--- src/rtl/robertson_pkg.sv ---
// Shared types and constants for the Robertson multiplier scheduler.
package robertson_pkg;

  localparam int ROB_WIDTH = 8;

  typedef enum logic [2:0] {
    IDLE,
    LOAD_M,
    LOAD_Q,
    WAIT,
    READ_LO,
    ABORT,
    RESP
  } sched_state_t;

endpackage

--- src/rtl/rr_arbiter.sv ---
// Combinational round-robin arbiter: search begins one past ptr and wraps,
// so the last granted requester ends up with the lowest priority.
module rr_arbiter #(
  parameter int N_REQ = 4
) (
  input  logic [N_REQ-1:0]         req,
  input  logic [$clog2(N_REQ)-1:0] ptr,
  output logic [N_REQ-1:0]         gnt,
  output logic [$clog2(N_REQ)-1:0] idx,
  output logic                     any
);

  localparam int IW = $clog2(N_REQ);

  always_comb begin
    int c;
    logic [IW-1:0] ci;
    gnt = '0;
    idx = '0;
    any = 1'b0;
    c   = 0;
    ci  = '0;
    for (int i = 1; i <= N_REQ; i++) begin
      c  = (int'(ptr) + i) % N_REQ;
      ci = IW'(c);
      if (!any && req[ci]) begin
        any     = 1'b1;
        gnt[ci] = 1'b1;
        idx     = ci;
      end
    end
  end

endmodule

--- src/rtl/robertson_sched.sv ---
// Round-robin scheduler sharing one Robertson 8x8 multiplier core between
// N_REQ requesters; loads M/Q, collects {A,Q} and guards with a watchdog.
module robertson_sched
  import robertson_pkg::*;
#(
  parameter int N_REQ   = 4,
  parameter int WIDTH   = ROB_WIDTH,
  parameter int TIMEOUT = 64
) (
  input  logic                       clk,
  input  logic                       rst,
  input  logic [N_REQ-1:0]           req_valid,
  input  logic [N_REQ*WIDTH-1:0]     req_m,
  input  logic [N_REQ*WIDTH-1:0]     req_q,
  output logic [N_REQ-1:0]           req_ready,
  output logic                       rsp_valid,
  output logic [$clog2(N_REQ)-1:0]   rsp_id,
  output logic [2*WIDTH-1:0]         rsp_prod,
  output logic                       rsp_err,
  input  logic                       rsp_ready,
  output logic                       mul_rst_n,
  output logic                       mul_enable,
  output logic [WIDTH-1:0]           mul_inbus,
  input  logic                       mul_done,
  input  logic [WIDTH-1:0]           mul_outbus,
  output logic                       busy
);

  localparam int IW = $clog2(N_REQ);
  localparam int WW = $clog2(TIMEOUT) + 1;

  sched_state_t       state_q, state_d;
  logic [IW-1:0]      ptr_q, ptr_d;
  logic [IW-1:0]      id_q, id_d;
  logic [WIDTH-1:0]   m_q, m_d, q_q, q_d;
  logic [2*WIDTH-1:0] prod_q, prod_d;
  logic               err_q, err_d;
  logic [WW-1:0]      wdog_q, wdog_d;
  logic               rst_hold_q, rst_hold_d;

  logic [N_REQ-1:0]   gnt;
  logic [IW-1:0]      gnt_idx;
  logic               gnt_any;
  logic [WIDTH-1:0]   sel_m, sel_q;

  rr_arbiter #(.N_REQ(N_REQ)) u_arb (
    .req (req_valid),
    .ptr (ptr_q),
    .gnt (gnt),
    .idx (gnt_idx),
    .any (gnt_any)
  );

  always_comb begin
    sel_m = '0;
    sel_q = '0;
    for (int i = 0; i < N_REQ; i++) begin
      if (gnt_idx == IW'(i)) begin
        sel_m = req_m[i*WIDTH +: WIDTH];
        sel_q = req_q[i*WIDTH +: WIDTH];
      end
    end
  end

  always_comb begin
    state_d    = state_q;
    ptr_d      = ptr_q;
    id_d       = id_q;
    m_d        = m_q;
    q_d        = q_q;
    prod_d     = prod_q;
    err_d      = err_q;
    wdog_d     = wdog_q;
    rst_hold_d = 1'b0;
    req_ready  = '0;
    mul_enable = 1'b0;
    mul_inbus  = '0;
    case (state_q)
      IDLE: begin
        if (gnt_any && !rst) begin
          req_ready = gnt;
          m_d       = sel_m;
          q_d       = sel_q;
          id_d      = gnt_idx;
          ptr_d     = gnt_idx;
          err_d     = 1'b0;
          state_d   = LOAD_M;
        end
      end
      LOAD_M: begin
        mul_enable = 1'b1;
        mul_inbus  = m_q;
        state_d    = LOAD_Q;
      end
      LOAD_Q: begin
        mul_inbus = q_q;
        wdog_d    = '0;
        state_d   = WAIT;
      end
      WAIT: begin
        // done takes precedence over an expiring watchdog
        if (mul_done) begin
          prod_d[2*WIDTH-1:WIDTH] = mul_outbus;
          state_d = READ_LO;
        end else if (wdog_q == WW'(TIMEOUT - 1)) begin
          state_d = ABORT;
        end else begin
          wdog_d = wdog_q + WW'(1);
        end
      end
      READ_LO: begin
        prod_d[WIDTH-1:0] = mul_outbus;
        state_d = RESP;
      end
      ABORT: begin
        prod_d  = '0;
        err_d   = 1'b1;
        state_d = RESP;
      end
      RESP: begin
        if (rsp_ready) state_d = IDLE;
      end
      default: state_d = IDLE;
    endcase
  end

  always_ff @(posedge clk) begin
    if (rst) begin
      state_q    <= IDLE;
      ptr_q      <= IW'(N_REQ - 1);
      id_q       <= '0;
      m_q        <= '0;
      q_q        <= '0;
      prod_q     <= '0;
      err_q      <= 1'b0;
      wdog_q     <= '0;
      rst_hold_q <= 1'b1;
    end else begin
      state_q    <= state_d;
      ptr_q      <= ptr_d;
      id_q       <= id_d;
      m_q        <= m_d;
      q_q        <= q_d;
      prod_q     <= prod_d;
      err_q      <= err_d;
      wdog_q     <= wdog_d;
      rst_hold_q <= rst_hold_d;
    end
  end

  // core stays in reset one extra cycle after rst, and for the abort cycle
  assign mul_rst_n = !(rst || rst_hold_q || (state_q == ABORT));
  assign busy      = (state_q != IDLE);
  assign rsp_valid = (state_q == RESP);
  assign rsp_id    = id_q;
  assign rsp_prod  = prod_q;
  assign rsp_err   = err_q;

endmodule

--- config.mk ---
export PLATFORM = ihp-sg13g2
export DESIGN_NAME = robertson_sched
export DESIGN_NICKNAME = d
export VERILOG_FILES = /design/src/rtl/robertson_pkg.sv /design/src/rtl/rr_arbiter.sv /design/src/rtl/robertson_sched.sv
export SDC_FILE = /design/constraint.sdc
export NUM_CORES = 1
export LEC_CHECK = 0
export BUFFER_PORTS_ARGS = -buffer_cell sg13g2_buf_2
export CAP_MARGIN = 20
export CORE_MARGIN = 25
export CORE_UTILIZATION = 29
export CTS_CLUSTER_SIZE = 8
export DETAILED_ROUTE_END_ITERATION = 10
export GPL_ROUTABILITY_DRIVEN = 0
export PLACE_DENSITY = 0.58
export SYNTH_ARGS = -nofsm -noshare
export SYNTH_HDL_FRONTEND = slang
export SYNTH_SLANG_ARGS = --single-unit
--- constraint.sdc ---
create_clock -name clk -period 1.3 [get_ports clk]
set_clock_uncertainty 0.2 [all_clocks]
set_input_delay 0.26 -clock clk [delete_from_list [all_inputs] [get_ports clk]]
set_output_delay 0.26 -clock clk [all_outputs]
set_load 0.02 [all_outputs]
==> reports/metrics.cfg, run 1 <==
[synthesis]
ys_top_cells_by_area=dfrbpq_1, a22oi_1, nand2_1
ys.flop_type=dfrbpq_1
ys_types=29
ys_seq_area_share_pct=46.1
ys_warn_count=1
synth_cells=318
syn_area_per_cell_sq_um=16.1
synth_area_sq_mm=0.00510
synth_top_area_cell=dfrbpq_1
ys_ff_latch=48
synth_most_common_cell=nand2_1
synth_common_cells=nand2_1, dfrbpq_1, a22oi_1
yosysTopAreaCellShare_pct=46.1

[power_and_ir_drop]
leakage_nw=631
peakVddDrop_uv=6360
power_density_mw_per_mm2=514

[run]
cap_violations=0

[sta]
max_slew_margin_pct=91.2
min_period_over_period_pct=114
setup_ws_ns=-0.183
period_minus_slack_ns=1.48
fin_tns_setup_ns=-2.80
finalHoldViolations=0
fmax_ghz=0.674
drv_fanout=0
worst_pin_slew_ns=0.220
rsz0062_at_grt=yes
final_max_slew_viol_count=0
setup_viol=31

[cells_and_area]
utilization_pct=45.0
multi_input_area_sq_mm=0.00236
fillers=1060
stdcell_count=569
area_growth_pct=49.6
final_net_count=651
design_area_sq_mm=0.00763
antenna_cells=0
regArea_sq_mm=0.00236
drive_gt1_share_pct=33.7

[worst_setup_path]
startpoint_type=flip-flop
critPathSlowestCell=dfrbpq_2
required_ns=0.84
crit_chain=nand2b_2, nor2b_1, nor3_2, nand2_2, nor2_2, buf_8
crit_path_max_fanout=3
path_class=flip-flop to output pin
critPathMaxStageDelay_ns=0.20
arrival_ns=1.02
critical_path_buf_inv_count=1
critical-path-top-delay-family=simple AND/OR/NAND/NOR gates
cp-end-kind=output pin

[route]
drc=0
routed_wl_um=14300
wl_metal2_um=7310
ant_nets=0
wl_metal4_um=131
drt_iter0_markers=156
dr.pass1.iters=4
wl_per_cell_um=25.2
vias=3056
via_per_inst=5.37
wl_metal3_um=6900

[cts]
cts_buffer_depth=2
cts_buffers=9
root_buffer=buf_4
clock-sinks=48
clk_pin_slew_worst_paths_ns=0.05
tritoncts=built
clk_latency_ns=0.23
htreeDepth=3

[die]
die_w_um=183
die_h_um=183
nWellTaps=0
die_area_sq_mm=0.0334
core_area_sq_mm=0.0170
start_util_pct=30.1
rows=34
io_pins=115

[worst_hold_path]
hold_class=input port to flip-flop

[global_route]
overflow=0
grt_usage_pct=5.66
grt_max_degree=9
grt_pass1_vias=3191
antenna_found_initial=0
grt_pass1_wl_um=21400

[outcome]
status=finished, violations left
violations=setup timing

[place]
place.port_buffers=114
dp.cells=535
dpl-instance-area_sq_mm=0.00685
place_hpwl_um=12000

[final cells by class]
cell class	count	share of cell area [%]
inverter	9	0.666
sequential	48	30.9
tie	48	4.56
multi-input combinational	236	30.9
timing repair buffer	219	31.3
clock buffer	9	1.71
[power by group]
| group | total [W] | switching, W | internal (W) |
|---|---|---|---|
| Sequential | 0.00227 | 0.0000679 | 0.00220 |
| Clock | 0.000567 | 0.000312 | 0.000255 |
| Combinational | 0.00109 | 0.000507 | 0.000582 |
[worst reg2reg max path, stage by stage, from the launching register on]
cell      delay [ns]
dfrbpq_2        0.20
nand2b_2        0.13
buf_1           0.08
buf_2           0.07
a221oi_1        0.15
nor2_2          0.11
buf_4           0.10
buf_8           0.07
a22oi_1         0.09
a22oi_1         0.07
[registers in the layout (all words and copies together), names as in the netlist]
name        count
ptr_q           2
state_q         3
q_q             8
wdog_q          7
m_q             8
rsp_err         1
rsp_prod       16
rst_hold_q      1
rsp_id          2
[per-stage QoR]
step	total power [W]	hold WS, ns	setup WS, ns
CTS	0.00387	0.000984	-0.194
global route	0.00413	0.0108	-0.287
floorplan	0.00282	0.0622	-0.0644
detailed placement	0.00318	0.0830	-0.186
finish	0.00393	0.0127	-0.183
global placement	0.00317	0.0816	-0.160
[cell usage in the layout (no fill, tap or decap), drive strengths merged]
master,instances
a21o,3
a21oi,27
a221oi,20
a22oi,42
and2,6
and3,2
and4,1
buf,221
dfrbpq,48
dlygate4sd3,7
inv,9
nand2,49
nand2b,5
nand3,4
nand3b,11
nand4,2
nor2,31
nor2b,7
nor3,6
nor4,1
o21ai,12
or2,4
tiehi,48
xnor2,3
[metal layers]
metal / up-vias / part of all wire (%) / GRT usage [%]
Metal5: - / 0 / 0
Metal4: 0 / 0.91 / 0
Metal3: 37 / 48 / 9.84
Metal2: 1369 / 51 / 13.1
Metal1: 1650 / - / -
[what timing repair did]
item                       in CTS  in global routing
hold endpoints to repair        5                  2
setup buffers                  26                  8
hold buffers                    5                  2
pin swaps                      21                 30
cloned                          0                  0
gates resized for setup        38                 27
setup endpoints to repair      32                 33
[worst paths after layout]
kind	slack [ns]	endpoint	depth (start not counted)	start
max reg2reg	-0.08	q_q[3]	9	ptr_q[0]
max	-0.18	req_ready[3]	6	ptr_q[0]
min reg2reg	0.09	wdog_q[6]	2	wdog_q[6]
min	0.01	rsp_prod[15]	3	mul_outbus[7]
[logic make-up after synthesis]
| group | Yosys count | share of synthesized area (%) |
|---|---|---|
| XOR/XNOR | 3 | 0.853 |
| buffers and inverters | 33 | 8.85 |
| AND/OR/NAND/NOR | 129 | 21.8 |
| other | 1 | 0.142 |
| flip-flops | 48 | 46.1 |
| AO/OA/AOI/OAI | 104 | 22.3 |
Power figures use the tool's default switching activity.
==> run 2: changes to the inputs <==
- CORE_UTILIZATION: 29 -> 46
- PLACE_DENSITY: 0.58 -> 0.83
==> run 2 against run 1 <==
- the flow still finishes with violations (setup timing)
- die area fell by 28%
- cell count fell by 1.2%
- combinational power fell by 5%
- sequential share of layout area rose by 0.58 points
- via count rose by 5.1%
- global-route usage rose by 2.2 points
- setup slack got worse by 0.023 ns
- worst hold slack improved by 0.014 ns
- total power fell by 1.1%
- first-iteration DRC count rose by 39%
- critical path type is now input port to output pin
- critical endpoint unchanged
==> reports/metrics.cfg, run 2 (synthesis results as in run 1) <==
[worst_hold_path]
hold_class=input port to flip-flop
hold_end=rsp_prod[10]
holdPathStages=3
holdCritStartpoint=mul_outbus[2]

[run]
cap_violations=0

[power_and_ir_drop]
power_density_mw_per_mm2=518
peakVddDrop_uv=4510
finalPower_w=0.00388
leakage_nw=253

[die]
io_pins=115
die_h_um=155
rows=27
start_util_pct=47.8
die_w_um=155
core_area_sq_mm=0.0107
nWellTaps=0
die_area_sq_mm=0.0241

[cells_and_area]
utilization_pct=70.2
drive_gt1_share_pct=33.1
final_common_cell=buf_2
largest_reg_flops=16
area_growth_pct=46.8
final_net_count=644
multi_input_area_sq_mm=0.00236
antenna_cells=0
fillers=520
regArea_sq_mm=0.00236
final_cell_mix=buf_2, buf_1, nand2_1, tiehi, dfrbpq_1

[sta]
hold_ws_ns=0.0264
fmax_ghz=0.664
max_slew_margin_pct=90.2
setup_viol=28
finalHoldViolations=0
final_max_slew_viol_count=0
period_minus_slack_ns=1.51
setup_ws_ns=-0.206
rsz0062_at_grt=yes
drv_fanout=0
min_period_over_period_pct=116
worst_pin_slew_ns=0.247

[route]
drt_iter0_markers=217
routed_wl_um=14600
wl_metal2_um=7390
dr.pass1.iters=4
wl_per_cell_um=26.0
ant_nets=0
wl_metal4_um=619
via_per_inst=5.71
drc=0
wl_metal3_um=6590
vias=3211

[outcome]
violations=setup timing
status=finished, violations left

[cts]
cts_buffers=9
cts_buffer_depth=2
tritoncts=built
clk_pin_slew_worst_paths_ns=0.04
clock-sinks=48
clk_latency_ns=0.23
htreeDepth=3
root_buffer=buf_4

[global_route]
grt_usage_pct=7.91
grt_max_degree=9
overflow=0
grt_pass1_wl_um=21300
grt_pass1_vias=3181
antenna_found_initial=0

[place]
place_hpwl_um=11700
place.port_buffers=114

[worst_setup_path]
crit_path_max_fanout=7
required_ns=0.84
r2r_cells=7
startpoint_type=input port
r2r-start=ptr_q[0]
cp-end-kind=output pin
path_class=input port to output pin
r2r-end=m_q[1]
rrSetupSlack_ns=-0.07
arrival_ns=1.05

[run 2: timing repair]
action	in CTS	in global routing
hold buffers	3	4
endpoints found under the setup margin	30	42
pin swaps	23	18
gates resized for setup	28	27
setup buffers	20	13
hold endpoints to repair	3	4
[run 2: layout make-up]
class | count | share of cell area, %
Clock buffer | 9 | 1.74
Multi-Input combinational cell | 236 | 31.4
Timing Repair Buffer | 212 | 30.0
Tie cell | 48 | 4.65
Inverter | 9 | 0.678
Sequential cell | 48 | 31.5
[run 2: worst max path at each step]
stage,from,endpoint,slack (ns)
6_report,req_valid[3],req_ready[3],-0.21
5_1_grt,ptr_q[1],req_ready[1],-0.28
4_1_cts,ptr_q[0],req_ready[1],-0.19
3_5_place_dp,req_valid[3],m_q[1],-0.21
3_3_place_gp,req_valid[3],req_ready[3],-0.15
2_1_floorplan,req_valid[3],req_ready[0],-0.06
[run 2: report_power, final]
part	switching (W)	internal [W]
combinational	0.000511	0.000533
clock	0.000309	0.000255
sequential	0.0000705	0.00220
[run 2: worst max-delay path: stages]
cell and delay, ns:
buf_2 0.10, nor2_2 0.07, a21o_1 0.14, nor4_2 0.21, nand2_2 0.11, nor2_2 0.07, buf_8 0.09
[run 2: stage by stage]
step	cell area, sq um	worst slack, ns	TNS (ns)	std cells
2_1_floorplan	5480	-0.0644	-0.111	365
3_3_place_gp	6760	-0.154	-2.41	528
3_5_place_dp	6760	-0.214	-3.38	528
4_1_cts	7130	-0.195	-3.23	548
5_1_grt	7490	-0.281	-4.92	562
6_report	7490	-0.206	-2.51	562
[run 2: layer usage]
metal	part of all wire (%)	global-route usage [%]	up-vias
Metal5	0	0	-
Metal4	4.2	0	0
Metal3	45	12.9	132
Metal2	51	19.5	1441
Metal1	-	-	1638
==> run 3: changes to the inputs <==
- PLACE_DENSITY: 0.83 -> 0.78
- REMOVE_ABC_BUFFERS: default -> 1
==> run 3 against run 2 <==
- first-iteration DRC count decreased by 19%
- sequential share of layout area increased by 0.53 points
- largest cell class is now multi-input gates
- critical endpoint unchanged
- critical path depth decreased by 1
- the run still ends with setup timing unresolved
- via count decreased by 3.0%
==> reports/metrics.cfg, run 3 (synthesis results as in run 1) <==
[route]
routed_wl_um=14300
drc=0
dr.pass1.iters=4
via_per_inst=5.55
ant_nets=0
wl_per_cell_um=25.5
vias=3114
drt_iter0_markers=176

[sta]
worst_pin_slew_ns=0.218
setup_viol=30
period_minus_slack_ns=1.53
rsz0062_at_grt=yes
final_max_slew_viol_count=0
finalHoldViolations=0
min_period_over_period_pct=118
drv_fanout=0
fin_tns_setup_ns=-3.55
fmax_ghz=0.652
max_slew_margin_pct=91.3
hold_ws_ns=0.0119
setup_ws_ns=-0.234

[global_route]
overflow=0
use_metal4_pct=0
metal3_usage_pct=13.4
top_usage_layer=Metal2
antenna_found_initial=0
grt.metal2_usage_pct=18.6
grt_max_degree=9
grt_pass1_wl_um=21200
grt_usage_pct=7.88
grt_pass1_vias=3280

[worst_setup_path]
critical-path-top-delay-family=simple AND/OR/NAND/NOR gates
startpoint_type=flip-flop
critPathMaxStageDelay_ns=0.21
critPathSlowestCell=dfrbpq_2
critical_path_buf_inv_count=2
cp-end-kind=output pin
crit_chain=a21o_1, buf_2, nor4_2, nand2_1, nor2_1, buf_2
arrival_ns=1.07
path_class=flip-flop to output pin
required_ns=0.84
path_common_cell=buf_2
crit_path_max_fanout=3

[power_and_ir_drop]
leakage_nw=256
power_density_mw_per_mm2=523
peakVddDrop_uv=4200

[cts]
clk_latency_ns=0.23
clock-sinks=48
cts_buffers=9
tritoncts=built
clk_pin_slew_worst_paths_ns=0.05
cts_buffer_depth=2
root_buffer=buf_4
htreeDepth=3

[run]
cap_violations=0

[outcome]
violations=setup timing
status=finished, violations left

[die]
die_h_um=155
die_area_sq_mm=0.0241
die_w_um=155
rows=27
io_pins=115
start_util_pct=47.8
core_area_sq_mm=0.0107
nWellTaps=0

[cells_and_area]
final_net_count=643
area_growth_pct=44.3
largest_reg_flops=16
antenna_cells=0
final_cell_mix=buf_2, buf_1, nand2_1, tiehi, dfrbpq_1
drive_gt1_share_pct=33.5
final_common_cell=buf_2

[place]
place_hpwl_um=11700
place.port_buffers=114
post-place-ws_ns=-0.195

[worst_hold_path]
hold_class=input port to flip-flop

## run 3: cell count changes in the layout (fill, tap and decap cells not counted), sizes merged
cell,before,now
dlygate4sd3,7,2
buf,214,218
## run 3: layout make-up
type | count | area (sq um)
fillers | 532 | 3310
repair buffers | 211 | 2100
inverters | 9 | 50.8
multi-input cells | 236 | 2370
clock buffers | 9 | 131
flip-flops and latches | 48 | 2360
tie cells | 48 | 348
## run 3: final timing paths
| path | startpoint | end | slack, ns | depth (start not counted) |
|---|---|---|---|---|
| setup / recovery | state_q[0] | req_ready[3] | -0.23 | 6 |
| hold / removal | mul_outbus[0] | rsp_prod[8] | 0.01 | 3 |
| setup reg to reg | ptr_q[0] | q_q[5] | -0.17 | 8 |
| hold reg to reg | rsp_prod[0] | rsp_prod[0] | 0.10 | 2 |
## run 3: power by group
| part | internal (W) | total, W | switching [W] |
|---|---|---|---|
| Clock | 0.000255 | 0.000561 | 0.000307 |
| Sequential | 0.00220 | 0.00227 | 0.0000633 |
| Combinational | 0.000515 | 0.00103 | 0.000512 |
## run 3: tightest hold or removal path: cells and delay by family
family	cells	cell delay, ns
AO/OA/AOI/OAI	1	0.05
buffers and inverters	1	0.06
AND/OR/NAND/NOR	1	0.03
## run 3: repair_timing
action                                  CTS  global route
setup buffers                            24            12
hold buffers                              1             1
endpoints found under the setup margin   29            40
hold endpoints to repair                  1             1
resized for setup                        21            30
pin swaps                                24            20
## run 3: routing by layer
| metal | part of all wire (%) | vias up | routed length [um] |
|---|---|---|---|
| Metal3 | 48 | 81 | 6920 |
| Metal4 | 2.8 | 0 | 394 |
| Metal2 | 49 | 1398 | 7010 |
| Metal5 | 0 | - | 0 |
| Metal1 | - | 1635 | - |
## run 3: stage by stage
| stage | total power, W | cell area [sq um] | utilization, % | instances |
|---|---|---|---|---|
| final | 0.00386 | 7360 | 69.0 | 561 |
| after global routing | 0.00403 | 7360 | 69.0 | 561 |
| after CTS | 0.00380 | 7160 | 67.0 | 555 |
| after detailed placement | 0.00315 | 6780 | 63.5 | 529 |
| after global placement | 0.00312 | 6780 | 63.5 | 529 |
| after floorplan | 0.00268 | 5040 | - | 341 |
